### config.mk
export PLATFORM = ihp-sg13g2
export DESIGN_NAME = moment_ram_scanner
export DESIGN_NICKNAME = d
export VERILOG_FILES = /design/src/rtl/moment_ram_scanner.sv
export SDC_FILE = /design/constraint.sdc
export NUM_CORES = 1
export LEC_CHECK = 0
export BUFFER_PORTS_ARGS = -buffer_cell sg13g2_buf_2
export CAP_MARGIN = 20
export CORE_AREA = 18 18 122 125
export CTS_BUF_LIST = sg13g2_buf_8
export DETAILED_ROUTE_END_ITERATION = 8
export DIE_AREA = 0 0 140 143
export GPL_TIMING_DRIVEN = 1
export HOLD_SLACK_MARGIN = 0.1
export PLACE_DENSITY = 0.82
export SYNTH_ARGS = -nofsm -noshare
export SYNTH_HDL_FRONTEND = slang
export SYNTH_SLANG_ARGS = --single-unit
### constraint.sdc
create_clock -name Clk -period 1.75 [get_ports Clk]
set_input_delay 0 -clock Clk [delete_from_list [all_inputs] [get_ports Clk]]
set_output_delay 0 -clock Clk [all_outputs]
set_load 0.05 [all_outputs]
### src/rtl/moment_ram_scanner.sv
// Moment RAM scanner: sweeps a row-major NX x NY moment RAM either streaming
// every word out over a valid/ready port (read sweep) or writing a constant
// into every word (fill sweep).
module moment_ram_scanner #(
    parameter int unsigned NX            = 16,
    parameter int unsigned NY            = 16,
    parameter int unsigned DEPTH         = NX * NY,
    parameter int unsigned ADDRESS_WIDTH = $clog2(DEPTH),
    parameter int unsigned DATA_WIDTH    = 32
) (
    input  logic                           Clk,
    input  logic                           Reset,
    input  logic                           start,
    input  logic                           clear,
    input  logic signed [DATA_WIDTH-1:0]   fill_value,
    output logic [ADDRESS_WIDTH-1:0]       address,
    output logic                           WE,
    output logic signed [DATA_WIDTH-1:0]   data_in,
    input  logic signed [DATA_WIDTH-1:0]   ram_data_out,
    output logic                           out_valid,
    input  logic                           out_ready,
    output logic signed [DATA_WIDTH-1:0]   out_data,
    output logic [$clog2(NX)-1:0]          out_x,
    output logic [$clog2(NY)-1:0]          out_y,
    output logic                           busy,
    output logic                           done
);

    localparam int unsigned XW = $clog2(NX);
    localparam int unsigned YW = $clog2(NY);

    typedef enum logic [2:0] {
        S_IDLE  = 3'd0,
        S_READ  = 3'd1,
        S_DRAIN = 3'd2,
        S_FILL  = 3'd3,
        S_DONE  = 3'd4
    } state_t;

    state_t            state;
    state_t            next_state;
    logic [XW-1:0]     x;
    logic [YW-1:0]     y;

    logic              last_addr;
    logic              load;
    logic              step;
    logic              restart;
    logic              pop;

    // Fill data is a straight pass-through of the requested value.
    assign data_in   = fill_value;
    assign last_addr = (address == ADDRESS_WIDTH'(DEPTH - 1));

    // State register.
    always_ff @(posedge Clk or posedge Reset) begin
        if (Reset) state <= S_IDLE;
        else       state <= next_state;
    end

    // Next-state decode.
    always_comb begin
        next_state = state;
        case (state)
            S_IDLE:  if (start) next_state = clear ? S_FILL : S_READ;
            S_READ:  if (load && last_addr) next_state = S_DRAIN;
            S_DRAIN: if (out_valid && out_ready) next_state = S_DONE;
            S_FILL:  if (last_addr) next_state = S_DONE;
            S_DONE:  next_state = S_IDLE;
            default: next_state = S_IDLE;
        endcase
    end

    // Per-cycle datapath strobes derived from the current state.
    always_comb begin
        load    = 1'b0;
        step    = 1'b0;
        restart = 1'b0;
        pop     = 1'b0;
        case (state)
            S_IDLE:  restart = start;
            S_READ: begin
                load = !out_valid || out_ready;
                step = load;
            end
            S_DRAIN: pop  = out_valid && out_ready;
            S_FILL:  step = 1'b1;
            default: ;
        endcase
    end

    // Status flags registered from the upcoming state so they align with it.
    always_ff @(posedge Clk or posedge Reset) begin
        if (Reset) begin
            WE   <= 1'b0;
            busy <= 1'b0;
            done <= 1'b0;
        end else begin
            WE   <= (next_state == S_FILL);
            busy <= (next_state != S_IDLE);
            done <= (next_state == S_DONE);
        end
    end

    // Row-major x/y walk with a matching linear address (no divide needed).
    always_ff @(posedge Clk or posedge Reset) begin
        if (Reset) begin
            address <= '0;
            x       <= '0;
            y       <= '0;
        end else if (restart) begin
            address <= '0;
            x       <= '0;
            y       <= '0;
        end else if (step) begin
            address <= last_addr ? '0 : address + ADDRESS_WIDTH'(1);
            if (x == XW'(NX - 1)) begin
                x <= '0;
                y <= (y == YW'(NY - 1)) ? '0 : y + YW'(1);
            end else begin
                x <= x + XW'(1);
            end
        end
    end

    // Output stream register: load on a free slot, clear after the final pop.
    always_ff @(posedge Clk or posedge Reset) begin
        if (Reset) begin
            out_valid <= 1'b0;
            out_data  <= '0;
            out_x     <= '0;
            out_y     <= '0;
        end else if (load) begin
            out_valid <= 1'b1;
            out_data  <= ram_data_out;
            out_x     <= x;
            out_y     <= y;
        end else if (pop) begin
            out_valid <= 1'b0;
        end
    end

endmodule

==> flow_metrics.py, run 1 <==
metrics = {
    "status": {
        "status": "finished with violations",
        "violations": "max-fanout violations",
    },
    "clock_tree": {
        "clk_pin_slew_ns": 0.03,
        "post_cts_resized": 0,
        "cts_tree": "built",
        "root_buffer": "buf_8",
        "clockBufferDepth": 2,
        "clock_latency_ns": 0.22,
        "htreeDepth": 4,
        "numCtsBuffers": 17,
        "clock_sinks": 62,
    },
    "synthesis": {
        "synthDistinctLibCells": 26,
        "ys_ff_latch": 62,
        "synth_cells": 231,
        "synth.area.top_cells": "dfrbpq_1, mux2_1, buf_1, xor2_1, nor2_1",
        "synth.avg_cell_area_sq_um": 21.7,
        "mappedNetlistArea_sq_um": 5020,
        "yosysSeqAreaShare_pct": 60.5,
        "synth_area_leader_cell": "dfrbpq_1",
        "yosys_warnings": 1,
        "yosys.area.top_type_share_pct": 60.5,
        "syn-num-nets": 300,
    },
    "sta": {
        "worstMarginPinSlew_ns": 0.259,
        "layout_min_cycle_time_ns": 1.26,
        "fanout_violations": 1,
        "worst_hold_slack_ns": 0.118,
        "max_slew_margin_pct": 89.7,
        "fmax_mhz": 795,
        "grt_setup_unrepaired": "no",
        "clock-skew-final_ns": 0.00955,
        "slew_viol_final": 0,
        "hold_viol": 0,
        "tns_ns": 0,
        "fin_crit_sh_pct": 71.9,
        "finalSetupViolCount": 0,
    },
    "global_route": {
        "antenna_found_initial": 0,
        "grt_pass1_vias": 2366,
        "grt_max_degree": 17,
        "grt_util_all_layers_pct": 8.46,
        "grt_pass1_wl_um": 17800,
        "grt.overflow.total": 0,
    },
    "worst_setup_path": {
        "slowest_delay_ns": 0.24,
        "critical_path_class": "flip-flop to flip-flop",
        "crit_path_top_delay_cell": "dfrbpq_1",
        "timing.rr.start": "done",
        "path_max_fanout": 8,
        "start_kind": "flip-flop",
        "r2r_end": "out_data[26]",
        "arrival_ns": 1.36,
        "r2r_slack_ns": 0.49,
        "crit_path_cell_trace": "nand2b_2 -> nor3_2 -> buf_8 -> buf_1 -> mux2_1",
        "critPathBufInv": 2,
        "required_ns": 1.85,
        "worstRegToRegCells": 5,
        "cp-end-kind": "flip-flop",
        "cpLargestDelayFamily": "buffers and inverters",
    },
    "floorplanning": {
        "rows": 28,
        "core_region_area_sq_um": 11000,
        "initial_core_util_pct": 45.7,
        "die_y_um": 143,
        "die_w_um": 140,
        "ios": 153,
        "taps": 0,
        "die_area_sq_um": 20000,
    },
    "pwr": {
        "irDropWorstVdd_uv": 10500,
        "power.density_nw_per_um2": 824,
        "p_leak_nw": 313,
    },
    "route": {
        "drt-initial-drc-count": 54,
        "first_pass_iters": 4,
        "ant_nets": 0,
        "wire_per_inst_um": 31.6,
        "vias_per_cell": 5.50,
        "wl_metal4_um": 25,
        "metal3WireLength_um": 5690,
        "drc_errors": 0,
        "wl_metal2_um": 6380,
        "wl_um": 12100,
        "highest_layer": "Metal4",
        "num_vias": 2106,
    },
    "place": {
        "dpl-instance-area_sq_um": 5610,
        "port_buffers": 88,
        "place_congestion": 0.489,
        "dp_hpwl_um": 7230,
    },
    "final_layout": {
        "fill_cells": 488,
        "drive_gt1_share_pct": 29.5,
        "areaGrowthSynthToFinish_pct": 41.5,
        "num_antenna_cells": 0,
        "fin_nets": 452,
        "final_area_sq_um": 7100,
    },
    "job": {
        "maxCapViolations": 0,
    },
    "min_path": {
        "worstHoldStart": "start",
        "hp-class": "primary input to flip-flop",
        "hold_depth": 4,
        "hold_end": "y[2]",
    },
}
power by group:
group          switching [mW]  internal, mW  total (mW)
Clock                   0.384         0.707        1.09
Combinational            1.20         0.698        1.90
Sequential              0.245          2.62        2.86
per-layer routing:
| layer | track usage [%] | vias to the layer above |
|---|---|---|
| Metal5 | 0 | - |
| Metal4 | 0 | 0 |
| Metal3 | 13.3 | 5 |
| Metal2 | 21.6 | 984 |
| Metal1 | - | 1117 |
state kept, by name (all words and copies together), names as in the netlist:
signal     flops
done           1
address        8
WE             1
x              4
y              4
out_valid      1
out_data      32
state          2
out_x          4
busy           1
out_y          4
cell type report:
cell class | count | area [sq um] | area share [%]
clock buffer | 17 | 401 | 5.65
inverter | 5 | 27.2 | 0.383
timing repair buffer | 171 | 2020 | 28.4
clock inverter | 2 | 10.9 | 0.153
sequential | 62 | 3040 | 42.8
multi-input combinational | 126 | 1610 | 22.7
cell usage after synthesis:
cell type and count:
nor2_1 15, buf_8 4, a21o_1 1, buf_2 2, inv_1 5, mux2_1 42, xor2_1 8, nand3_1 6
nor4_1 1, nand2b_1 1, nand2_1 6, nand4_1 6, nand2b_2 1, and2_1 5, nor2b_1 1, a21oi_1 8
nor2b_2 1, nand3b_1 1, buf_1 32, and4_1 1, nand2_2 1, dfrbpq_1 62, a21oi_2 2, and3_1 5
o21ai_1 12, nor3_2 2
timing repair:
item	4_1_cts	5_1_grt
setup buffers	0	0
hold endpoints to repair	67	0
hold buffers	66	0
worst max-delay path by stage:
| stage | startpoint | to | slack [ns] | cells after the start |
|---|---|---|---|---|
| global route | done | out_data[2] | 0.42 | 5 |
| finish | done | out_data[26] | 0.49 | 5 |
| CTS | done | out_data[9] | 0.49 | 5 |
| floorplan | Reset | WE | 0.45 | 1 |
| detailed placement | done | out_data[8] | 0.51 | 5 |
| global placement | done | out_data[18] | 0.56 | 5 |
logic make-up (layout without fill, tap and decap cells):
group                     count (synthesis)  after routing  share of synthesized area, %
AOI/OAI and AO/OA                        23             23                          4.45
DFF                                      62             62                          60.5
buffers and inverters                    43            195                          7.41
xor gates and xnor gates                  8              8                          2.31
muxes                                    42             42                          15.2
and+or+nand+nor                          53             53                          10.1
worst register-to-register path, stage delays in order, from the launching register on:
cell and delay, ns:
dfrbpq_1 0.24, nand2b_2 0.15, nor3_2 0.17, buf_8 0.14
buf_1 0.21, mux2_1 0.22
through the flow:
step                total power, mW  util, %  worst slack (ns)  std cells
floorplan                      4.18        -             0.455        231
global placement               4.55     51.1             0.564        298
detailed placement             4.60     51.1             0.507        298
CTS                            5.86     64.7             0.489        383
global route                   6.09     64.7             0.422        383
finish                         5.85     64.7             0.492        383
cell usage in the layout (no fill, tap or decap):
master / count
buf_2: 88
dlygate4sd3_1: 66
dfrbpq_1: 62
mux2_1: 42
buf_8: 18
buf_1: 16
nor2_1: 15
o21ai_1: 12
a21oi_1: 8
xor2_1: 8
inv_1: 7
nand2_1: 6
nand4_1: 6
nand3_1: 6
and3_1: 5
and2_1: 5
nor3_2: 2
a21oi_2: 2
nand2b_1: 1
nor2b_2: 1
nor2b_1: 1
nand2b_2: 1
and4_1: 1
nand2_2: 1
nand3b_1: 1
nor4_1: 1
a21o_1: 1
Note: power is estimated with default switching activity, not from simulation.
==> run 2: changes to the inputs <==
--- a/config.mk
+++ b/config.mk
@@ -5,12 +5,13 @@
 export SDC_FILE = /design/constraint.sdc
 export NUM_CORES = 1
 export LEC_CHECK = 0
+export ABC_AREA = 1
 export BUFFER_PORTS_ARGS = -buffer_cell sg13g2_buf_2
 export CAP_MARGIN = 20
-export CORE_AREA = 18 18 122 125
+export CORE_AREA = 18 18 121 124
 export CTS_BUF_LIST = sg13g2_buf_8
 export DETAILED_ROUTE_END_ITERATION = 8
-export DIE_AREA = 0 0 140 143
+export DIE_AREA = 0 0 139 142
 export GPL_TIMING_DRIVEN = 1
 export HOLD_SLACK_MARGIN = 0.1
 export PLACE_DENSITY = 0.82
==> constraint.sdc (replaced) <==
create_clock -name Clk -period 1.2 [get_ports Clk]
set_input_delay 0 -clock Clk [delete_from_list [all_inputs] [get_ports Clk]]
set_output_delay 0 -clock Clk [all_outputs]
set_load 0.05 [all_outputs]
==> run 2 against run 1 <==
  * Critical path type is now primary input to flip-flop
  * Via count is 15% higher
  * Die area is 1.4% lower
  * Clock skew is 0.0064 ns lower
  * Worst setup slack worse by 0.44 ns
  * Largest cell class unchanged
  * Highest routed layer unchanged
  * Routed wire length is 10% higher
  * The flow still finishes with violations (max-fanout violations)
==> flow_metrics.py, run 2 <==
metrics = {
    "clock_tree": {
        "root_buffer": "buf_8",
        "numCtsBuffers": 17,
        "clock_latency_ns": 0.22,
        "clock_sinks": 62,
        "cts_tree": "built",
        "htreeDepth": 4,
        "clockBufferDepth": 2,
        "clk_pin_slew_ns": 0.03,
    },
    "final_layout": {
        "drive_gt1_share_pct": 29.1,
        "top_regs": "out_data: 32 flops, address: 8 flops",
        "largest_reg_flops": 32,
        "final_area_sq_um": 7170,
        "regMostFlops": "out_data",
        "final_common_cell": "buf_2",
        "fin_util_pct": 68.4,
        "fin_nets": 491,
        "stdcell_count": 422,
        "layout_common_cells": "buf_2, dlygate4sd3_1, dfrbpq_1",
        "areaGrowthSynthToFinish_pct": 45.5,
        "num_antenna_cells": 0,
    },
    "pwr": {
        "p_sw_mw": 3.40,
        "power.density_nw_per_um2": 1370,
        "power_switching_share_pct": 34.6,
        "p_leak_nw": 278,
        "pwr-share-seq_pct": 45.5,
        "finalPower_mw": 9.84,
        "clockPowerShare_pct": 16.2,
        "irDropWorstVdd_uv": 18900,
        "pwr-share-comb_pct": 38.3,
        "intPower_mw": 6.43,
    },
    "floorplanning": {
        "initial_core_util_pct": 47.0,
        "taps": 0,
        "die_w_um": 139,
        "die_area_sq_um": 19700,
        "ios": 153,
        "rows": 27,
        "die_y_um": 142,
        "core_region_area_sq_um": 10500,
    },
    "synthesis": {
        "mappedNetlistArea_sq_um": 4930,
        "ys_ff_latch": 62,
        "yosysSeqAreaShare_pct": 61.6,
        "synth_flop_cell": "dfrbpq_1",
        "synth.area.top_cells": "dfrbpq_1, mux2_1, buf_1, nand2_1, inv_1",
        "yosys.area.top_type_share_pct": 61.6,
        "syn-num-nets": 328,
        "synth-simple-area-share_pct": 11.7,
        "synthDistinctLibCells": 21,
        "yosys_warnings": 1,
        "yosysMostFrequentCell": "dfrbpq_1",
        "synthXorXnorAreaFrac_pct": 0.589,
        "synth_mux_area_share_pct": 11.8,
        "synth_comb_area_leader": "multiplexers",
        "synth_common_cells": "dfrbpq_1, buf_1, mux2_1",
        "synth.avg_cell_area_sq_um": 19.0,
        "synth_compound_area_share_pct": 5.48,
        "synth_cells": 259,
        "synth_area_leader_cell": "dfrbpq_1",
    },
    "status": {
        "status": "finished with violations",
        "violations": "max-fanout violations",
    },
    "global_route": {
        "antenna_found_initial": 0,
        "grt_pass1_vias": 2414,
        "use_metal4_pct": 0,
        "top_usage_layer": "Metal2",
        "grt.overflow.total": 0,
        "gr-usage-metal3_pct": 13.6,
        "use_metal2_pct": 24.5,
        "grt_max_degree": 17,
        "grt_util_all_layers_pct": 9.16,
        "grt_pass1_wl_um": 19000,
    },
    "sta": {
        "max_slew_margin_pct": 89.9,
        "clock-skew-final_ns": 0.00310,
        "fmax_mhz": 872,
        "finalSetupViolCount": 0,
        "tns_ns": 0,
        "worstMarginPinSlew_ns": 0.254,
        "layout_min_cycle_time_ns": 1.15,
        "fin_crit_sh_pct": 95.6,
        "grt_setup_unrepaired": "yes",
        "hold_viol": 0,
        "slew_viol_final": 0,
        "fanout_violations": 1,
    },
    "route": {
        "wl_um": 13300,
        "wire_per_inst_um": 31.6,
        "drt-initial-drc-count": 163,
        "vias_per_cell": 5.72,
        "drc_errors": 0,
        "first_pass_iters": 4,
        "ant_nets": 0,
        "num_vias": 2413,
    },
    "worst_setup_path": {
        "arrival_ns": 1.25,
        "critical_path_class": "primary input to flip-flop",
        "r2r_slack_ns": 0.07,
        "worstRegToRegCells": 7,
        "start_kind": "primary input",
        "cp-end-kind": "flip-flop",
        "required_ns": 1.30,
        "crit_start": "out_ready",
        "timing.rr.start": "address[1]",
        "path_max_fanout": 8,
    },
    "place": {
        "dp_hpwl_um": 7450,
        "place_congestion": 0.538,
        "dp_cells": 330,
        "dpl-instance-area_sq_um": 5610,
        "port_buffers": 88,
    },
    "job": {
        "maxCapViolations": 0,
    },
    "min_path": {
        "worstHoldStart": "start",
        "hp-class": "primary input to flip-flop",
        "hold_depth": 5,
    },
}
-- run 2: cell count changes after synthesis, moves of 5 or more --
cell     before  now
inv_1         5   28
nand2_1       6   23
mux2_1       42   32
xor2_1        8    0
and3_1        5    0
-- run 2: critical path, cell delays in order --
cell	delay, ns
dlygate4sd3_1	0.37
buf_2	0.09
nand2b_1	0.11
nand2_2	0.06
buf_2	0.12
buf_2	0.15
buf_1	0.15
mux2_1	0.19
-- run 2: layer usage --
metal / routed length, um / part of all wire [%]
Metal2: 7240 / 54
Metal3: 5800 / 44
Metal5: 0 / 0
Metal4: 278 / 2.1
-- run 2: path summary, 6_finish.rpt --
kind                                 to
min in group asynchronous  out_data[12]
setup reg to reg                   busy
max in group asynchronous    address[6]
hold / removal               address[5]
setup / recovery            out_data[9]
hold reg to reg                out_x[2]
-- run 2: layout make-up --
class / count / area [sq um]
Fill cell: 458 / 3310
Clock buffer: 17 / 401
Sequential cell: 62 / 3040
Timing Repair Buffer: 182 / 2100
Multi-Input combinational cell: 130 / 1470
Inverter: 29 / 163
Clock inverter: 2 / 10.9
-- run 2: kinds of logic after synthesis --
logic type / Yosys count
and+or+nand+nor: 67
buffers and inverters: 67
DFF: 62
muxes: 32
AOI/OAI and AO/OA: 29
xor gates and xnor gates: 2
-- run 2: power by group through the flow --
stage | registers, mW | clock network (mW) | logic [mW]
after floorplan | 5.68 | 0 | 1.30
after global placement | 4.43 | 0 | 3.39
after detailed placement | 4.46 | 0 | 3.44
after CTS | 4.44 | 1.62 | 3.70
after global routing | 4.55 | 1.71 | 4.00
final | 4.47 | 1.60 | 3.77
-- run 2: per-stage QoR --
step | worst slack (ns) | hold slack [ns]
2_1_floorplan | 0.0708 | 0.131
3_3_place_gp | 0.0932 | 0.000199
3_5_place_dp | 0.0239 | 0.000199
4_1_cts | 0.0128 | 0.112
5_1_grt | -0.0475 | 0.211
6_report | 0.0530 | 0.202
-- run 2: repair_timing --
item	in CTS	in global routing
hold buffers	67	0
gates resized for setup	0	3
endpoints found under the hold margin	70	0
setup buffers	0	6
setup endpoints to repair	0	13
==> run 3: changes to the inputs <==
--- a/config.mk
+++ b/config.mk
@@ -5,13 +5,12 @@
 export SDC_FILE = /design/constraint.sdc
 export NUM_CORES = 1
 export LEC_CHECK = 0
-export ABC_AREA = 1
 export BUFFER_PORTS_ARGS = -buffer_cell sg13g2_buf_2
 export CAP_MARGIN = 20
-export CORE_AREA = 18 18 121 124
+export CORE_AREA = 18 18 122 125
 export CTS_BUF_LIST = sg13g2_buf_8
 export DETAILED_ROUTE_END_ITERATION = 8
-export DIE_AREA = 0 0 139 142
+export DIE_AREA = 0 0 140 143
 export GPL_TIMING_DRIVEN = 1
 export HOLD_SLACK_MARGIN = 0.1
 export PLACE_DENSITY = 0.82
==> run 3 against run 2 <==
  * The flow still finishes with violations (max-fanout violations)
  * First-iteration DRC count fell by 43%
  * Sequential power fell by 6.7%
  * Worst setup slack improved by 0.043 ns
  * Sequential cell count did not move
  * Maximum frequency rose by 3.9%
  * Global-route usage fell by 0.78 points
  * Die area rose by 1.4%
  * Design area fell by 0.51%
  * Sequential share of layout area rose by 0.22 points
  * Hold slack got worse by 0.072 ns
  * Largest power group unchanged
==> flow_metrics.py, run 3 (synthesis results as in run 1) <==
metrics = {
    "floorplanning": {
        "rows": 28,
        "die_area_sq_um": 20000,
        "ios": 153,
        "taps": 0,
        "die_y_um": 143,
        "core_region_area_sq_um": 11000,
        "initial_core_util_pct": 45.7,
        "die_w_um": 140,
    },
    "sta": {
        "max_slew_margin_pct": 90.1,
        "grt_setup_unrepaired": "no",
        "clock-skew-final_ns": 0.00483,
        "hold_viol": 0,
        "fin_crit_sh_pct": 92.0,
        "fmax_mhz": 906,
        "worstMarginPinSlew_ns": 0.248,
        "tns_ns": 0,
        "finalSetupViolCount": 0,
        "slew_viol_final": 0,
        "fanout_violations": 1,
        "layout_min_cycle_time_ns": 1.10,
    },
    "min_path": {
        "hold_end": "state[1]",
        "worstHoldStart": "clear",
        "hold_depth": 5,
        "hp-class": "primary input to flip-flop",
    },
    "pwr": {
        "intPower_mw": 5.87,
        "p_sw_mw": 2.65,
        "pwr-share-seq_pct": 49.0,
        "clockPowerShare_pct": 18.7,
        "power_switching_share_pct": 31.1,
        "p_leak_nw": 314,
        "irDropWorstVdd_uv": 9050,
        "power.density_nw_per_um2": 1190,
        "pwr-share-comb_pct": 32.4,
    },
    "place": {
        "port_buffers": 88,
        "place_congestion": 0.504,
        "dp_hpwl_um": 7630,
        "dpl-instance-area_sq_um": 5650,
    },
    "worst_setup_path": {
        "r2r_end": "out_data[27]",
        "crit_path_top_delay_cell": "dfrbpq_1",
        "path_max_fanout": 8,
        "slowest_delay_ns": 0.24,
        "arrival_ns": 1.21,
        "worstRegToRegCells": 5,
        "r2r_slack_ns": 0.1,
        "cp-end-kind": "flip-flop",
        "start_kind": "flip-flop",
        "timing.rr.start": "done",
        "critical_path_class": "flip-flop to flip-flop",
        "crit_path_cell_trace": "nand2b_2 -> nor3_2 -> buf_4 -> buf_1 -> mux2_1",
        "required_ns": 1.30,
    },
    "route": {
        "first_pass_iters": 4,
        "ant_nets": 0,
        "wl_um": 12000,
        "vias_per_cell": 5.55,
        "wire_per_inst_um": 31.2,
        "drc_errors": 0,
        "metal3WireLength_um": 5580,
        "drt-initial-drc-count": 93,
        "wl_metal4_um": 120,
        "wl_metal2_um": 6310,
        "num_vias": 2138,
    },
    "global_route": {
        "antenna_found_initial": 0,
        "grt_max_degree": 17,
        "grt_pass1_wl_um": 17800,
        "grt_pass1_vias": 2345,
        "grt.overflow.total": 0,
        "grt_util_all_layers_pct": 8.38,
    },
    "final_layout": {
        "drive_gt1_share_pct": 31.7,
        "final_area_sq_um": 7140,
        "areaGrowthSynthToFinish_pct": 42.2,
        "num_antenna_cells": 0,
        "regMostFlops": "out_data",
        "fin_nets": 454,
        "fill_cells": 484,
        "largest_reg_flops": 32,
        "seq_area_sq_um": 3040,
        "multi_input_area_sq_um": 1610,
        "top_regs": "out_data: 32 flops, address: 8 flops",
        "layout_common_cells": "buf_2, dlygate4sd3_1, dfrbpq_1",
        "final_common_cell": "buf_2",
    },
    "clock_tree": {
        "root_buffer": "buf_8",
        "numCtsBuffers": 17,
        "postCtsSetupBuffers": 0,
        "htreeDepth": 4,
        "clock_sinks": 62,
        "cts_hold_buf": 66,
        "clk_pin_slew_ns": 0.03,
        "clock_latency_ns": 0.22,
        "clockBufferDepth": 2,
        "cts_tree": "built",
        "post_cts_resized": 0,
    },
    "job": {
        "maxCapViolations": 0,
    },
    "status": {
        "violations": "max-fanout violations",
        "status": "finished with violations",
    },
}
## run 3: critical path: cells and delay by family, from the launching register on
| kind | cells | cell delay, ns |
|---|---|---|
| muxes | 1 | 0.21 |
| DFF | 1 | 0.24 |
| and+or+nand+nor | 2 | 0.24 |
| buffers and inverters | 2 | 0.30 |
## run 3: power by group through the flow
stage	clock network [mW]	registers (mW)	logic, mW
final	1.59	4.17	2.76
after global routing	1.71	4.25	2.90
after CTS	1.62	4.17	2.77
after detailed placement	0	4.19	2.53
after global placement	0	4.17	2.48
after floorplan	0	5.15	0.941
## run 3: cell type report
class / count / share of cell area, %
clock inverter: 2 / 0.153
inverter: 5 / 0.407
sequential: 62 / 42.6
multi-input combinational: 126 / 22.5
timing repair buffer: 173 / 28.7
clock buffer: 17 / 5.62
## run 3: how the worst max path moves through the flow
stage / slack (ns) / start / depth (start not counted) / end
2_1_floorplan: 0.03 / done / 4 / out_data[0]
3_3_place_gp: 0.15 / state[0] / 5 / y[3]
3_5_place_dp: 0.10 / state[0] / 5 / y[3]
4_1_cts: 0.11 / state[0] / 5 / y[3]
5_1_grt: 0.02 / address[0] / 5 / address[5]
6_report: 0.1 / done / 5 / out_data[27]
## run 3: per-stage QoR
stage | worst slack, ns | total power, mW | hold slack (ns) | util [%] | std cells
2_1_floorplan | 0.0251 | 6.09 | 0.129 | - | 231
3_3_place_gp | 0.152 | 6.66 | 0.000199 | 51.5 | 300
3_5_place_dp | 0.104 | 6.72 | 0.000199 | 51.5 | 300
4_1_cts | 0.111 | 8.56 | 0.112 | 65.0 | 385
5_1_grt | 0.0200 | 8.86 | 0.141 | 65.0 | 385
6_report | 0.0964 | 8.52 | 0.130 | 65.0 | 385
## run 3: routing by layer
metal	part of all wire [%]	GRT usage, %
Metal4	1.0	0
Metal3	46	13.4
Metal2	53	21.1
Metal5	0	0
